`config.mk`:
```
export PLATFORM = ihp-sg13g2
export DESIGN_NAME = regfile_pipe_flat
export DESIGN_NICKNAME = d
export VERILOG_FILES = /design/src/rtl/regfile_pipe_if.sv /design/src/rtl/regfile_pipe.sv /design/src/flat_wrapper.sv
export SDC_FILE = /design/constraint.sdc
export NUM_CORES = 2
export LEC_CHECK = 0
export BUFFER_PORTS_ARGS = -buffer_cell sg13g2_buf_2
export CORE_AREA = 18 18 435 438
export DETAILED_ROUTE_END_ITERATION = 12
export DIE_AREA = 0 0 453 456
export PLACE_DENSITY = 0.9
export SLEW_MARGIN = 20
export SYNTH_ARGS = -nofsm -noshare
export SYNTH_HDL_FRONTEND = slang
export SYNTH_SLANG_ARGS = --single-unit
```
`constraint.sdc`:
```
create_clock -name clk -period 1.2 [get_ports clk]
set_input_delay 0.06 -clock clk [delete_from_list [all_inputs] [get_ports clk]]
set_output_delay 0.06 -clock clk [all_outputs]
set_load 0.02 [all_outputs]
```
`src/rtl/regfile_pipe_if.sv`:
```
// Decode/writeback-facing bus of regfile_pipe: two registered read ports, one
// write port, a destination-reservation port and the two hazard flags.
interface regfile_pipe_if #(
  parameter int XLEN  = 32,
  parameter int NREGS = 32
);
  localparam int AW = $clog2(NREGS);

  logic            rd_en;
  logic [AW-1:0]   a1;
  logic [AW-1:0]   a2;
  logic [XLEN-1:0] rd1;
  logic [XLEN-1:0] rd2;
  logic            rd_valid;
  logic            we3;
  logic [AW-1:0]   a3;
  logic [XLEN-1:0] wd3;
  logic            rsv_en;
  logic [AW-1:0]   rsv_addr;
  logic            busy1;
  logic            busy2;

  modport master (
    output rd_en, a1, a2, we3, a3, wd3, rsv_en, rsv_addr,
    input  rd1, rd2, rd_valid, busy1, busy2
  );

  modport slave (
    input  rd_en, a1, a2, we3, a3, wd3, rsv_en, rsv_addr,
    output rd1, rd2, rd_valid, busy1, busy2
  );
endinterface

```
`src/rtl/regfile_pipe.sv`:
```
// Pipelined register file: two 1-cycle read ports, one write port, busy scoreboard.
// Define REGFILE_BYPASS_EN for write-first reads and same-cycle busy clearing.
module regfile_pipe #(
  parameter int  XLEN     = 32,
  parameter int  NREGS    = 32,
  parameter int  ZERO_REG = 1,
  localparam int AW       = $clog2(NREGS)
) (
  input logic           clk,
  input logic           rst_n,
  regfile_pipe_if.slave bus
);

  logic [XLEN-1:0]  regs_q [NREGS];
  logic [XLEN-1:0]  regs_d [NREGS];
  logic [NREGS-1:0] busy_q;
  logic [NREGS-1:0] busy_d;
  logic [XLEN-1:0]  rd1_q;
  logic [XLEN-1:0]  rd1_d;
  logic [XLEN-1:0]  rd2_q;
  logic [XLEN-1:0]  rd2_d;
  logic             rd_valid_q;
  logic             rd_valid_d;
  logic [XLEN-1:0]  val1;
  logic [XLEN-1:0]  val2;
  logic             zero_en;

  assign zero_en = (ZERO_REG != 0);

  // Zero-register override is applied last so it also beats the bypass path.
  always_comb begin
    val1 = regs_q[bus.a1];
    val2 = regs_q[bus.a2];
`ifdef REGFILE_BYPASS_EN
    if (bus.we3 && (bus.a3 == bus.a1)) val1 = bus.wd3;
    if (bus.we3 && (bus.a3 == bus.a2)) val2 = bus.wd3;
`endif
    if (zero_en && (bus.a1 == '0)) val1 = '0;
    if (zero_en && (bus.a2 == '0)) val2 = '0;
  end

  always_comb begin
    regs_d = regs_q;
    if (bus.we3 && !(zero_en && (bus.a3 == '0))) regs_d[bus.a3] = bus.wd3;
  end

  always_comb begin
    rd1_d      = rd1_q;
    rd2_d      = rd2_q;
    rd_valid_d = bus.rd_en;
    if (bus.rd_en) begin
      rd1_d = val1;
      rd2_d = val2;
    end
  end

  // A reservation on the same edge as the write wins: a new producer is in flight.
  always_comb begin
    busy_d = busy_q;
    if (bus.we3) busy_d[bus.a3] = 1'b0;
    if (bus.rsv_en) busy_d[bus.rsv_addr] = 1'b1;
    if (zero_en) busy_d[0] = 1'b0;
  end

  always_comb begin
    bus.busy1 = busy_q[bus.a1];
    bus.busy2 = busy_q[bus.a2];
`ifdef REGFILE_BYPASS_EN
    if (bus.we3 && (bus.a3 == bus.a1)) bus.busy1 = 1'b0;
    if (bus.we3 && (bus.a3 == bus.a2)) bus.busy2 = 1'b0;
`endif
  end

  always_ff @(posedge clk or negedge rst_n) begin
    if (!rst_n) begin
      for (int i = 0; i < NREGS; i++) regs_q[i] <= '0;
      busy_q     <= '0;
      rd1_q      <= '0;
      rd2_q      <= '0;
      rd_valid_q <= 1'b0;
    end else begin
      regs_q     <= regs_d;
      busy_q     <= busy_d;
      rd1_q      <= rd1_d;
      rd2_q      <= rd2_d;
      rd_valid_q <= rd_valid_d;
    end
  end

  assign bus.rd1      = rd1_q;
  assign bus.rd2      = rd2_q;
  assign bus.rd_valid = rd_valid_q;

endmodule

```
`src/flat_wrapper.sv`:
```
// flat-port wrapper written by rule: the top's interface ports become plain ports
module regfile_pipe_flat 
#(
  parameter int  XLEN     = 32,
  parameter int  NREGS    = 32,
  parameter int  ZERO_REG = 1,
  localparam int AW       = $clog2(NREGS)
)
  (clk, rst_n, bus_rd_en, bus_a1, bus_a2, bus_we3, bus_a3, bus_wd3, bus_rsv_en, bus_rsv_addr, bus_rd1, bus_rd2, bus_rd_valid, bus_busy1, bus_busy2);
  regfile_pipe_if #(.XLEN(XLEN), .NREGS(NREGS)) bus_i ();
  input logic clk;
  input logic rst_n;
  input wire logic [$bits(bus_i.rd_en)-1:0] bus_rd_en;
  input wire logic [$bits(bus_i.a1)-1:0] bus_a1;
  input wire logic [$bits(bus_i.a2)-1:0] bus_a2;
  input wire logic [$bits(bus_i.we3)-1:0] bus_we3;
  input wire logic [$bits(bus_i.a3)-1:0] bus_a3;
  input wire logic [$bits(bus_i.wd3)-1:0] bus_wd3;
  input wire logic [$bits(bus_i.rsv_en)-1:0] bus_rsv_en;
  input wire logic [$bits(bus_i.rsv_addr)-1:0] bus_rsv_addr;
  output wire logic [$bits(bus_i.rd1)-1:0] bus_rd1;
  output wire logic [$bits(bus_i.rd2)-1:0] bus_rd2;
  output wire logic [$bits(bus_i.rd_valid)-1:0] bus_rd_valid;
  output wire logic [$bits(bus_i.busy1)-1:0] bus_busy1;
  output wire logic [$bits(bus_i.busy2)-1:0] bus_busy2;
  assign bus_i.rd_en = bus_rd_en;
  assign bus_i.a1 = bus_a1;
  assign bus_i.a2 = bus_a2;
  assign bus_i.we3 = bus_we3;
  assign bus_i.a3 = bus_a3;
  assign bus_i.wd3 = bus_wd3;
  assign bus_i.rsv_en = bus_rsv_en;
  assign bus_i.rsv_addr = bus_rsv_addr;
  assign bus_rd1 = bus_i.rd1;
  assign bus_rd2 = bus_i.rd2;
  assign bus_rd_valid = bus_i.rd_valid;
  assign bus_busy1 = bus_i.busy1;
  assign bus_busy2 = bus_i.busy2;
  regfile_pipe #(.XLEN(XLEN), .NREGS(NREGS), .ZERO_REG(ZERO_REG)) u_core (.clk(clk), .rst_n(rst_n), .bus(bus_i));
endmodule
```
==> results.md <==
- DRT Pass-1 Iters: 5
- Num CTS Buffers: 185
- First-pass GRT wire length: 462,000 um
- Max Cap Violations: 0
- Std cell rows: 110
- Core area: 173,000 um^2
- Pins over their fanout limit: 1
- Placed cells: 4,854
- Critical Path RT: 1.51 ns
- Worst-Margin Slew: 0.418 ns
- Clock buffer depth: 4
- Die Wd: 453 um
- Count of cell types in the netlist: 34
- Mapped Area: 107,000 um^2
- Vias in the first global route: 46,507
- Via/cell ratio: 9.69
- GR Util All Layers: 20.2%
- Yosys warning count: 1
- Post-synthesis xor/xnor area fraction: 0%
- Post-Route Utilization: 72.7%
- CTS tree: done
- Worst Skew: 0.0171 ns
- Synth Instances: 4,099
- Most frequent cells in the layout: mux2_1 (1,142), dfrbpq_1 (1,046), buf_1 (546), mux4_1 (423), buf_2 (330)
- Final Cell Area: 126,000 um^2
- Worst vdd ir: 16.8 mV
- Post-route ant nets: 0
- Crit end category: flip-flop
- Layout cell share with drive strength beyond 1: 20.0%
- Seq cells post-synth: 1,088
- Tap cells: 0
- Initial Util: 61.7%
- DIE HEIGHT: 456 um
- Port bufs: 123
- HP Class: in -> reg
- RSZ-0062 raised after global routing: yes
- Initial drt markers: 6,923
- Sequential share of the synthesized area: 49.9%
- IO Pins: 124
- Max_slew headroom: 83.3%
- Final HPWL DP: 211,000 um
- Metal4 WL: 56,900 um
- H-tree depth: 5
- Post-synthesis mux area share: 34.5%
- WL Metal3: 134,000 um
- Top FF cell, synth: dfrbpq_1
- Compound-Gate Fraction of Synth Area: 5.20%
- Diodes inserted: 0
- Pleak: 4400 nW
- Area post-placement: 116,000 um^2
- Worst setup SP type: flip-flop
- Root buf cell: buf_16
- Min Tclk post-route: 1.46 ns
- Metal2 WL: 143,000 um
- Max-slew violation count: 0
- DRC: 0
- Final Non-Filler Cells: 5,121
- # fillers: 5,526
- Die area: 207,000 um^2
- Layout area overhead: 17.8%
- RePlAce Congestion: 0.562
- Vias: 49,616
- Post-Route WL: 336,000 um
- PwrDens: 912 nW/um^2
- Setup violators final: 18
- Final WS setup: -0.262 ns
- Sink Count: 1,088
- Skew-Pair Late Insertion Delay: 0.43 ns
- Reg clk slew, reported paths: 0.03 ns
- Worst endpoint data arrival time: 1.77 ns
- Syn nets: 4,156
- CP Class: reg -> reg
- Fin. Hold Viols: 0
- Fmax: 684 MHz
- Status: finished with violations
- Syn avg cell area: 26.1 um^2
- Setup WS pre-CTS: -0.610 ns
- Total grt overflow: 0
- Largest net degree at the start of global routing: 17
- Largest family of logic cells by synthesized area: multiplexers
- Failing checks: fanout limit, setup timing
- Simple-Gate Fraction of Synth Area: 3.13%
- Antenna violations before repair: 0
- Final period utilization: 122%
- Commonest non-fill, non-tap cell in the layout: mux2_1
- Final nets: 5,172
- Wirelength per Cell: 65.6 um
- Hold WS: 0.0739 ns
- Largest fanout on the critical path: 2
-- worst paths after layout --
| kind | startpoint | endpoint | slack, ns | cells past startpoint |
|---|---|---|---|---|
| worst min register to register | u_core.bus.rd2[13] | u_core.bus.rd2[13] | 0.30 | 2 |
| worst max-delay path | u_core.regs_q[865] | u_core.bus.rd1[1] | -0.26 | 7 |
| min in group asynchronous | rst_n | u_core.regs_q[966] | 0.13 | 2 |
| max in group asynchronous | rst_n | u_core.regs_q[211] | 0.48 | 5 |
| worst min-delay path | bus_a3[2] | u_core.busy_q[17] | 0.07 | 5 |
| worst max register to register | u_core.regs_q[865] | u_core.bus.rd1[1] | -0.26 | 7 |
-- cells by family after synthesis --
group	count (synthesis)
AOI/OAI and AO/OA	521
DFF	1088
muxes	1566
and+or+nand+nor	375
buffers and inverters	549
-- worst max-delay path, cell delays in order, from the launching register on --
cell	delay [ns]
dfrbpq_2	0.19
mux2_1	0.13
a221oi_1	0.25
nor3_2	0.09
a221oi_1	0.18
nand4_1	0.23
buf_2	0.16
a21o_1	0.12
-- through the flow --
stage / power, mW / TNS [ns]
2_1_floorplan: 70.8 / 0
5_1_grt: 116 / -1.16
4_1_cts: 113 / -0.664
3_5_place_dp: 76.5 / -30.51
6_report: 115 / -1.21
3_3_place_gp: 75.4 / -15.01
-- per-layer routing --
metal   up-vias  global-route usage, %  share of wire (%)
Metal1    18994                      -                  -
Metal2    24608                   47.2                 43
Metal3     5776                   29.1                 40
Metal4      238                   6.45                 17
Metal5        -                  0.173               0.57
-- registers in the layout, indices dropped and copies added (netlist names) --
name	cells
u_core.bus.rd1	32
u_core.bus.rd2	32
u_core.bus.rd_valid	1
u_core.busy_q	31
u_core.regs_q	992
-- cell type report --
cell class / instances / area [um^2] / area share (%)
clock buffer: 193 / 8750 / 6.95
multi-input combinational: 2462 / 45800 / 36.4
timing repair buffer: 1347 / 17800 / 14.1
inverter: 31 / 169 / 0.134
sequential: 1088 / 53400 / 42.4
-- what timing repair did --
item / in CTS / in global routing
setup buffers: 6 / 27
endpoints found under the hold margin: 310 / 0
gates cloned: 0 / 0
endpoints found under the setup margin: 25 / 19
hold buffers: 42 / 0
pin swaps: 9 / 37
gates resized for setup: 30 / 47
-- power breakdown --
group / internal (mW) / switching, mW / total, mW
registers: 58.3 / 4.79 / 63.1
clock network: 23.4 / 12.5 / 35.9
logic: 8.81 / 7.06 / 15.9
-- synthesized netlist by cell type (62+ instances only) --
master	instances	area share (%)
buf_8	158	3.5
a21oi_1	74	0.63
nand2_1	62	0.42
mux2_1	1143	19
dfrbpq_1	1088	50
mux4_1	423	15
a22oi_1	164	1.7
o21ai_1	177	1.5
buf_2	63	0.53
nor2_1	74	0.50
buf_1	154	1.0
a221oi_1	85	1.2
buf_4	139	1.9
No activity file was read; power rests on OpenSTA's default activity.
